`config.mk`:
```
export PLATFORM = ihp-sg13g2
export DESIGN_NAME = led_fade_pwm
export DESIGN_NICKNAME = d
export VERILOG_FILES = /design/src/rtl/led_fade_pwm.sv
export SDC_FILE = /design/constraint.sdc
export NUM_CORES = 1
export LEC_CHECK = 0
export ABC_AREA = 1
export BUFFER_PORTS_ARGS = -buffer_cell sg13g2_buf_2
export CAP_MARGIN = 30
export CORE_MARGIN = 25
export CORE_UTILIZATION = 56
export CTS_CLUSTER_DIAMETER = 80
export DETAILED_ROUTE_END_ITERATION = 12
export GPL_TIMING_DRIVEN = 0
export PLACE_DENSITY = 0.81
export SKIP_CTS_REPAIR_TIMING = 1
export SLEW_MARGIN = 20
export SYNTH_ARGS = -nofsm -noshare
export SYNTH_HDL_FRONTEND = slang
export SYNTH_SLANG_ARGS = --single-unit
```
`constraint.sdc`:
```
create_clock -name clock -period 2.4 [get_ports clock]
set_clock_uncertainty 0.1 [all_clocks]
set_input_delay 0 -clock clock [delete_from_list [all_inputs] [get_ports clock]]
set_output_delay 0 -clock clock [all_outputs]
set_load 0.01 [all_outputs]
```
`src/rtl/led_fade_pwm.sv`:
```
`default_nettype none
// ============================================================================
// Module   : led_fade_pwm
// Brief    : Per-LED PWM dimmer with a decaying afterglow behind the pattern.
// Revision : 1.0 - initial release
// ============================================================================
module led_fade_pwm #(
  parameter int MXDECAY = 18,
  parameter int MXPWM   = 4,
  parameter int INVERT  = 0
) (
  input  logic       clock,
  input  logic       reset_n,
  input  logic [7:0] pat,
  input  logic       pat_en,
  input  logic [1:0] fade_rate,
  input  logic [3:0] bright,
  output logic [7:0] led,
  output logic       dark
);

  localparam int         C_DW      = MXDECAY + 1;
  localparam logic [7:0] C_LED_OFF = (INVERT != 0) ? 8'hFF : 8'h00;

  logic [1:0]         r_rst_sync;
  logic               w_run;
  logic [MXDECAY-1:0] r_dpre;
  logic [MXDECAY:0]   w_dsum;
  logic               r_tick;
  logic [7:0][3:0]    r_lvl;
  logic [3:0]         r_pwm_cnt;
  logic               w_pstep;
  logic [7:0]         w_on;

  // Release is synchronised; all state advances only once this chain is full.
  always_ff @(posedge clock or negedge reset_n) begin
    if (!reset_n) r_rst_sync <= 2'b00;
    else          r_rst_sync <= {r_rst_sync[0], 1'b1};
  end

  assign w_run  = r_rst_sync[1];
  assign w_dsum = {1'b0, r_dpre} + C_DW'(fade_rate) + C_DW'(1);

  always_ff @(posedge clock or negedge reset_n) begin
    if (!reset_n) begin
      r_dpre <= '0;
      r_tick <= 1'b0;
    end else if (w_run) begin
      r_dpre <= w_dsum[MXDECAY-1:0];
      r_tick <= w_dsum[MXDECAY];
    end
  end

  // A pattern load takes priority over a coincident decay step.
  always_ff @(posedge clock or negedge reset_n) begin
    if (!reset_n) begin
      r_lvl <= '0;
    end else if (w_run) begin
      for (int i = 0; i < 8; i++) begin
        if (pat_en && pat[i])                  r_lvl[i] <= bright;
        else if (r_tick && (r_lvl[i] != 4'd0)) r_lvl[i] <= r_lvl[i] - 4'd1;
      end
    end
  end

  generate
    if (MXPWM == 0) begin : g_pre_none
      assign w_pstep = 1'b1;
    end else begin : g_pre
      logic [MXPWM-1:0] r_ppre;
      always_ff @(posedge clock or negedge reset_n) begin
        if (!reset_n)   r_ppre <= '0;
        else if (w_run) r_ppre <= r_ppre + MXPWM'(1);
      end
      assign w_pstep = &r_ppre;
    end
  endgenerate

  always_ff @(posedge clock or negedge reset_n) begin
    if (!reset_n)              r_pwm_cnt <= 4'd0;
    else if (w_run && w_pstep) r_pwm_cnt <= r_pwm_cnt + 4'd1;
  end

  always_comb begin
    w_on = 8'h00;
    for (int i = 0; i < 8; i++) w_on[i] = (r_pwm_cnt < r_lvl[i]);
  end

  always_ff @(posedge clock or negedge reset_n) begin
    if (!reset_n) begin
      led  <= C_LED_OFF;
      dark <= 1'b1;
    end else begin
      led  <= w_on ^ C_LED_OFF;
      dark <= (r_lvl == '0);
    end
  end

endmodule
`default_nettype wire

```
==> results.json, run 1 <==
{
  "synth_cells": 441,
  "powerDensity_nw_per_um2": 545,
  "reg2reg_depth": 10,
  "gr-usage-all-layers_pct": 7.12,
  "dp_hpwl_um": 9400,
  "cts_buffers": 17,
  "first_iter_violations": 222,
  "r2r_slack_ns": 0.21,
  "mostFrequentLayoutCells": "inv_1, dfrbpq_1, nor2_1",
  "die_x_um": 158,
  "cp.required_ns": 2.51,
  "overflow": 0,
  "slowest_delay_ns": 0.30,
  "worst_slew_pin_slew_ns": 0.285,
  "crit_slowest_cell": "nand4_1",
  "grt_pass1_wl_um": 20600,
  "crit_top_cell": "nand4_1",
  "critPathKind": "flop to flop",
  "drt-total-wl_um": 13000,
  "dp_cells": 485,
  "top_usage_layer": "Metal2",
  "setup_viol": 0,
  "antenna_cells": 0,
  "synth.yosys.seq_area_share_pct": 52.1,
  "pin_count": 26,
  "routedWlPerCell_um": 24.7,
  "r2r_start": "r_rst_sync[1]$_DFF_PN0_",
  "mostFrequentLayoutCell": "inv_1",
  "grt.metal3_usage_pct": 11.0,
  "start_util_pct": 57.9,
  "routabilityCongestion": 0.505,
  "globalRoutemetal2Util_pct": 18.0,
  "insertion_delay_ns": 0.33,
  "fmax_mhz": 457,
  "end_kind": "flop",
  "hold_ws_ns": 0.0331,
  "multi_input_area_um2": 2770,
  "grt_max_degree": 17,
  "syn_nets": 458,
  "core_um2": 11400,
  "cts_tree": "done",
  "syn-cell-area_um2": 6580,
  "drv_slew": 0,
  "ir_drop_mv": 5.29,
  "path_cells": "buf_1 > buf_1 > nand4_1 > nor3_2 > nand4_1 > nor3_2 > nand4_1 > nor3_1 > nor2_1 > nor2_1",
  "die_area_um2": 25100,
  "die_h_um": 158,
  "ys_types": 23,
  "drt_first_pass_iters": 4,
  "min_period_over_period_pct": 91.2,
  "syn2layout_area_growth_pct": 15.7,
  "drv_fanout": 1,
  "htreeDepth": 4,
  "r2r_end": "r_dpre[16]$_DFFE_PN0P_",
  "cp_max_fo": 8,
  "seq_area_um2": 3430,
  "hp-class": "primary input to flop",
  "ys_warn_count": 1,
  "fin_cells": 526,
  "p_leak_nw": 282,
  "viasPerCell": 6.28,
  "yosys_register_bits": 70,
  "syn_avg_cell_area_um2": 14.9,
  "rsz0062_at_grt": "no",
  "holdPathEnd": "r_lvl[2]$_DFFE_PN0P_",
  "maxSlewHeadroom_pct": 88.6,
  "metal4_usage_pct": 0.335,
  "drcViolationCount": 0,
  "antenna_left": 0,
  "fin_tns_setup_ns": 0,
  "routed-via-count": 3304,
  "io_buffers": 23,
  "cts.sinks": 70,
  "clk_pin_slew_ns": 0.03,
  "cap_violations": 0,
  "rows": 28,
  "whs_path_depth": 5,
  "violations": "fanout limit",
  "antenna_found_initial": 0,
  "cts_root_buffer": "buf_4",
  "cp-start-kind": "flop",
  "crit_arrival_ns": 2.30,
  "fin_crit_ns": 2.19,
  "fillCellCount": 559,
  "hold_path_startpoint": "pat[0]",
  "grt_pass1_vias": 3205,
  "fin_nets": 535,
  "layout-drive-gt1-share_pct": 8.56,
  "outcome": "complete, but fails checks",
  "taps": 0,
  "hold_violations": 0,
  "clockBufferDepth": 2
}
==> logic make-up (layout without fill, tap and decap cells) <==
kind of cell,Yosys count,count (layout),synth area share (%)
flip-flops,70,70,52.1
buffers and inverters,67,152,5.70
AND/OR/NAND/NOR,183,183,23.1
other,1,1,0.110
XOR/XNOR,17,17,3.75
AO/OA/AOI/OAI,103,103,15.3
==> cell type report <==
type / count / share of cell area (%)
multi-input combinational: 303 / 36.4
buffer: 6 / 0.571
clock inverter: 10 / 0.714
tie: 1 / 0.0952
clock buffer: 17 / 5.14
timing repair buffer: 58 / 7.74
inverter: 61 / 4.36
sequential: 70 / 45.0
==> worst max path at each step <==
stage                                  from                     end  slack, ns  cells past startpoint
CTS                 r_rst_sync[1]$_DFF_PN0_  r_dpre[16]$_DFFE_PN0P_       0.23                     10
floorplan             r_dpre[0]$_DFFE_PN0P_  r_dpre[17]$_DFFE_PN0P_       0.61                      9
global placement      r_dpre[0]$_DFFE_PN0P_  r_dpre[17]$_DFFE_PN0P_       0.42                      9
finish              r_rst_sync[1]$_DFF_PN0_  r_dpre[16]$_DFFE_PN0P_       0.21                     10
global route        r_rst_sync[1]$_DFF_PN0_  r_dpre[16]$_DFFE_PN0P_       0.04                     10
detailed placement  r_rst_sync[1]$_DFF_PN0_  r_dpre[16]$_DFFE_PN0P_       0.24                     10
==> sequential cells by signal, summed over array words and instances (netlist names) <==
register and count:
r_pwm_cnt 4, led 8, g_pre.r_ppre 4, r_dpre 18, r_lvl 32, r_rst_sync 2
r_tick 1, dark 1
==> power by group <==
part | switching (mW) | total, mW | internal, mW
Clock | 0.327 | 0.841 | 0.514
Combinational | 0.544 | 0.973 | 0.429
Sequential | 0.194 | 2.34 | 2.14
Total | 1.06 | 4.15 | 3.09
==> per-layer routing <==
layer	wire length [um]	up-vias
Metal5	34	-
Metal2	6550	1475
Metal4	928	2
Metal3	5490	146
Metal1	-	1681
==> cells in the mapped netlist <==
master	instances	share of area (%)
dfrbpq_1	70	52
inv_1	61	5.0
nor2_1	56	6.2
nand2_1	49	5.4
o21ai_1	40	5.5
a21oi_1	36	5.0
nor2b_1	17	2.3
nand2b_1	16	2.2
a22oi_1	15	2.5
nand3_1	14	1.9
a21o_1	11	2.1
nor3_1	11	1.5
xnor2_1	10	2.2
nor4_1	7	1.2
xor2_1	7	1.5
buf_1	6	0.66
nand4_1	6	0.99
nor3_2	3	0.74
nor2_2	2	0.33
a221oi_1	1	0.22
and2_1	1	0.14
or2_1	1	0.14
tiehi	1	0.11
==> worst max-delay path: cells and delay by family, from the launching register on <==
kind,cells,cell delay [ns]
flops,1,0.17
simple gates,8,1.54
buf+inv,2,0.25
==> through the flow <==
stage | total power [mW] | instance area [um^2] | worst slack, ns | utilization (%)
2_1_floorplan | 2.96 | 6580 | 0.607 | -
4_1_cts | 4.13 | 7390 | 0.229 | 65.0
3_5_place_dp | 3.28 | 6950 | 0.245 | 61.0
5_1_grt | 4.38 | 7620 | 0.0375 | 67.0
6_report | 4.15 | 7620 | 0.212 | 67.0
3_3_place_gp | 3.19 | 6790 | 0.419 | 59.7
(Power assumes the default switching activity.)
==> inputs of run 2 (changes only) <==
--- a/config.mk
+++ b/config.mk
@@ -9,11 +9,11 @@
 export BUFFER_PORTS_ARGS = -buffer_cell sg13g2_buf_2
 export CAP_MARGIN = 30
 export CORE_MARGIN = 25
-export CORE_UTILIZATION = 56
+export CORE_UTILIZATION = 25
 export CTS_CLUSTER_DIAMETER = 80
 export DETAILED_ROUTE_END_ITERATION = 12
 export GPL_TIMING_DRIVEN = 0
-export PLACE_DENSITY = 0.81
+export PLACE_DENSITY = 0.44
 export SKIP_CTS_REPAIR_TIMING = 1
 export SLEW_MARGIN = 20
 export SYNTH_ARGS = -nofsm -noshare
==> constraint.sdc (replaced) <==
create_clock -name clock -period 2.55 [get_ports clock]
set_clock_uncertainty 0.1 [all_clocks]
set_input_delay 0 -clock clock [delete_from_list [all_inputs] [get_ports clock]]
set_output_delay 0 -clock clock [all_outputs]
set_load 0.01 [all_outputs]
==> run 2 against run 1 <==
Compared with the run above: the flow still finishes with violations (fanout limit); combinational power decreased by 6.9%; critical path type unchanged; register-to-register slack improved by 0.19 ns; flip-flop and latch count unchanged; core utilization decreased by 36 points; setup slack improved by 0.19 ns; maximum frequency increased by 1.7%; sequential share of layout area decreased by 2.0 points; critical endpoint unchanged; critical path depth unchanged.
==> results.json, run 2 (same netlist as run 1, synthesis figures left out) <==
{
  "ir_drop_mv": 10.2,
  "drv_slew": 0,
  "cts_root_buffer": "buf_8",
  "critPathKind": "flop to flop",
  "mostFrequentLayoutCells": "inv_1, dfrbpq_1, nor2_1",
  "hold_ws_ns": 0.0316,
  "maxSlewHeadroom_pct": 88.3,
  "setup_ws_ns": 0.399,
  "start_util_pct": 25.6,
  "htreeDepth": 4,
  "end_kind": "flop",
  "drt-total-wl_um": 13400,
  "pin_count": 26,
  "antenna_cells": 0,
  "cp.required_ns": 2.62,
  "cap_violations": 0,
  "setup_viol": 0,
  "overflow": 0,
  "p_leak_nw": 1150,
  "cp-start-kind": "flop",
  "fmax_mhz": 465,
  "wl_metal2_um": 6790,
  "die_area_um2": 45100,
  "fin_tns_setup_ns": 0,
  "dp_hpwl_um": 9940,
  "grt_max_degree": 17,
  "grt_pass1_wl_um": 20900,
  "layout-drive-gt1-share_pct": 8.57,
  "wl_metal3_um": 6310,
  "drcViolationCount": 0,
  "io_buffers": 23,
  "postLayoutCoreUtil_pct": 31.0,
  "dpl_cell_area_um2": 6940,
  "cts.sinks": 70,
  "cts_buffers": 17,
  "syn2layout_area_growth_pct": 21.1,
  "cts_tree": "done",
  "hold_violations": 0,
  "outcome": "complete, but fails checks",
  "taps": 0,
  "layout_top_registers": "r_lvl x32, r_dpre x18, led x8",
  "crit_arrival_ns": 2.22,
  "cp_max_fo": 8,
  "total_power_mw": 4.44,
  "min_period_over_period_pct": 84.3,
  "first_iter_violations": 139,
  "fillCellCount": 1724,
  "worst_slew_pin_slew_ns": 0.293,
  "rows": 42,
  "fin_cells": 525,
  "routabilityCongestion": 0.471,
  "powerDensity_nw_per_um2": 557,
  "fin_crit_ns": 2.15,
  "largest_register_ffs": 32,
  "antenna_found_initial": 0,
  "grt_pass1_vias": 3221,
  "fin_nets": 534,
  "mostFrequentLayoutCell": "inv_1",
  "routedWlPerCell_um": 25.5,
  "dr_wl_metal4_um": 287,
  "die_h_um": 212,
  "regMostFlops": "r_lvl",
  "dp_cells": 484,
  "antenna_left": 0,
  "clockBufferDepth": 2,
  "routed-via-count": 3134,
  "core_um2": 25700,
  "stdcell_area_um2": 7970,
  "viasPerCell": 5.97,
  "dpl_worst_slack_ns": 0.397,
  "gr-usage-all-layers_pct": 4.16,
  "drt_first_pass_iters": 4,
  "drv_fanout": 1,
  "hp-class": "primary input to flop",
  "clk_pin_slew_ns": 0.03,
  "insertion_delay_ns": 0.29,
  "violations": "fanout limit",
  "die_x_um": 212,
  "rsz0062_at_grt": "no"
}
run 2: cell types whose count changed in the layout (fill, tap and decap cells not counted), sizes merged:
| cell | delta |
|---|---|
| buf | -1 |
run 2: critical path: stages, from the launching register on:
cell      delay [ns]
dfrbpq_1        0.17
buf_1           0.07
buf_1           0.15
nand4_1         0.26
nor3_2          0.17
nand4_1         0.28
nor3_2          0.22
nand4_1         0.28
nor3_1          0.20
nor2_1          0.07
nor2_1          0.05
run 2: layout make-up:
class                   count  area (um^2)  share of cell area [%]
plain buffers               6         43.5                   0.546
clock buffers              17          749                    9.40
clock inverters            10         54.4                   0.683
inverters                  61          332                    4.17
multi-input cells         303         2770                    34.8
flip-flops and latches     70         3430                    43.0
tie cells                   1         7.26                  0.0911
repair buffers             57          582                    7.31
run 2: worst paths after layout:
kind | depth (start not counted) | slack [ns] | start | to
setup / recovery | 10 | 0.40 | r_rst_sync[1]$_DFF_PN0_ | r_dpre[16]$_DFFE_PN0P_
hold / removal | 3 | 0.03 | bright[2] | r_lvl[10]$_DFFE_PN0P_
setup reg to reg | 10 | 0.40 | r_rst_sync[1]$_DFF_PN0_ | r_dpre[16]$_DFFE_PN0P_
hold reg to reg | 0 | 0.09 | r_rst_sync[0]$_DFF_PN0_ | r_rst_sync[1]$_DFF_PN0_
max in group asynchronous | 5 | 1.39 | reset_n | r_rst_sync[1]$_DFF_PN0_
min in group asynchronous | 3 | 0.35 | reset_n | r_lvl[5]$_DFFE_PN0P_
run 2: where the power goes:
| part | switching [mW] | total [mW] | internal (mW) |
|---|---|---|---|
| clock network | 0.389 | 1.34 | 0.949 |
| registers | 0.176 | 2.19 | 2.02 |
| logic | 0.502 | 0.906 | 0.404 |
run 2: per-layer routing:
layer   global-route usage [%]  vias to the layer above  share of wire (%)
Metal3                    7.25                       39                 47
Metal1                       -                     1672                  -
Metal2                    9.60                     1423                 51
Metal5                       0                        -                  0
Metal4                       0                        0                2.1
==> inputs of run 3 (changes only) <==
==> constraint.sdc (replaced) <==
create_clock -name clock -period 2.2 [get_ports clock]
set_clock_uncertainty 0.1 [all_clocks]
set_input_delay 0 -clock clock [delete_from_list [all_inputs] [get_ports clock]]
set_output_delay 0 -clock clock [all_outputs]
set_load 0.01 [all_outputs]
==> run 3 against run 2 <==
Compared with the run above: the flow still finishes with violations (fanout limit); flip-flop and latch count did not move; first-iteration DRC count is 2.2% higher; sequential share of layout area down 0.24 points; combinational power up 16%; register-to-register slack got worse by 0.11 ns; via count grew 1.4%; cell count rose by 0.95%.
==> results.json, run 3 (same netlist as run 1, synthesis figures left out) <==
{
  "hold_violations": 0,
  "slowest_delay_ns": 0.20,
  "htreeDepth": 4,
  "overflow": 0,
  "hp-class": "primary input to flop",
  "cp_max_fo": 5,
  "r2r_start": "r_dpre[0]$_DFFE_PN0P_",
  "first_iter_violations": 142,
  "crit_start": "r_dpre[0]$_DFFE_PN0P_",
  "insertion_delay_ns": 0.29,
  "crit_arrival_ns": 1.98,
  "crit_top_cell": "nand4_1",
  "drcViolationCount": 0,
  "drv_slew": 0,
  "die_area_um2": 45100,
  "total_power_mw": 5.15,
  "ir_drop_mv": 11.8,
  "cts_buffers": 17,
  "fin_cells": 530,
  "setup_viol": 0,
  "critPathKind": "flop to flop",
  "clockBufferDepth": 2,
  "min_period_over_period_pct": 86.7,
  "dp_cells": 484,
  "multi_input_area_um2": 2770,
  "fmax_mhz": 524,
  "routed-via-count": 3177,
  "violations": "fanout limit",
  "taps": 0,
  "cp_num_cells": 12,
  "die_x_um": 212,
  "r2r_end": "r_dpre[16]$_DFFE_PN0P_",
  "powerDensity_nw_per_um2": 642,
  "seq_area_um2": 3430,
  "grt_pass1_wl_um": 20900,
  "fin_tns_setup_ns": 0,
  "gr-usage-all-layers_pct": 4.16,
  "endpoint": "r_dpre[16]$_DFFE_PN0P_",
  "pin_count": 26,
  "regMostFlops": "r_lvl",
  "grt_pass1_vias": 3221,
  "routedWlPerCell_um": 25.4,
  "routabilityCongestion": 0.471,
  "syn2layout_area_growth_pct": 21.7,
  "viasPerCell": 5.99,
  "io_buffers": 23,
  "clk_pin_slew_ns": 0.03,
  "cts.sinks": 70,
  "end_kind": "flop",
  "drt-total-wl_um": 13500,
  "start_util_pct": 25.6,
  "fin_nets": 539,
  "layout-drive-gt1-share_pct": 8.87,
  "worst_slew_pin_slew_ns": 0.289,
  "drv_fanout": 1,
  "path_buf_inv": 2,
  "core_um2": 25700,
  "cap_violations": 0,
  "fillCellCount": 1721,
  "rsz0062_at_grt": "no",
  "drt_first_pass_iters": 4,
  "r2r_slack_ns": 0.29,
  "dp_hpwl_um": 9940,
  "reg2reg_depth": 12,
  "rows": 42,
  "outcome": "complete, but fails checks",
  "cp-start-kind": "flop",
  "cts_tree": "done",
  "cts_root_buffer": "buf_8",
  "hold_path_startpoint": "bright[2]",
  "cp.required_ns": 2.27,
  "antenna_left": 0,
  "crit_slowest_cell": "dfrbpq_1",
  "maxSlewHeadroom_pct": 88.5,
  "path_delay_family": "simple AND/OR/NAND/NOR gates",
  "die_h_um": 212,
  "fin_crit_ns": 1.91,
  "hold_ws_ns": 0.0298,
  "grt_max_degree": 17,
  "antenna_cells": 0,
  "p_leak_nw": 1150,
  "mostFrequentLayoutCells": "inv_1, dfrbpq_1, nor2_1",
  "antenna_found_initial": 0,
  "layout_top_registers": "r_lvl x32, r_dpre x18, led x8",
  "path_cells": "nor2_2 > o21ai_1 > nand4_1 > nor3_2 > nand4_1 > buf_4 > nor3_2 > nand4_1 > buf_2 > nor3_1 > nor2_1 > nor2_1",
  "mostFrequentLayoutCell": "inv_1",
  "largest_register_ffs": 32
}
[run 3: worst min path at each step]
stage / slack (ns) / to / cells after the start
2_1_floorplan: -0.003 / dark$_DFF_PN1_ / 0
3_3_place_gp: 0.09 / r_rst_sync[1]$_DFF_PN0_ / 0
3_5_place_dp: 0.09 / r_rst_sync[1]$_DFF_PN0_ / 0
4_1_cts: -0.22 / r_dpre[0]$_DFFE_PN0P_ / 3
5_1_grt: 0.04 / r_lvl[30]$_DFFE_PN0P_ / 3
6_report: 0.03 / r_lvl[10]$_DFFE_PN0P_ / 3
[run 3: where the power goes]
part,total (mW),switching [mW],internal (mW)
registers,2.55,0.207,2.34
logic,1.05,0.581,0.469
clock network,1.55,0.452,1.10
[run 3: area by class of cell]
cell class                      instances  share of cell area (%)
Sequential cell                        70                    42.8
Multi-Input combinational cell        303                    34.6
Clock buffer                           17                    9.35
Timing Repair Buffer                   62                    7.83
Inverter                               61                    4.14
Clock inverter                         10                   0.679
Buffer                                  6                   0.543
Tie cell                                1                  0.0905
[run 3: stage by stage]
stage | util (%) | worst slack, ns | area [um^2]
global placement | 26.5 | 0.0989 | 6790
detailed placement | 27.0 | 0.0468 | 6940
finish | 31.2 | 0.292 | 8020
global route | 31.2 | 0.0258 | 8020
floorplan | - | 0.407 | 6580
CTS | 30.1 | 0.0262 | 7740
[run 3: worst register-to-register path, stage by stage, from the launching register on]
cell	delay, ns
dfrbpq_1	0.20
nor2_2	0.05
o21ai_1	0.16
nand4_1	0.20
nor3_2	0.16
nand4_1	0.16
buf_4	0.12
nor3_2	0.15
nand4_1	0.14
buf_2	0.11
nor3_1	0.13
nor2_1	0.07
nor2_1	0.05
[run 3: routing by layer]
metal   routed length [um]  global-route usage, %  share of wire (%)  vias to the layer above
Metal4                 180                      0                1.3                        0
Metal1                   -                      -                  -                     1684
Metal5                   0                      0                  0                        -
Metal3                6370                   7.25                 47                       39
Metal2                6900                   9.60                 51                     1454
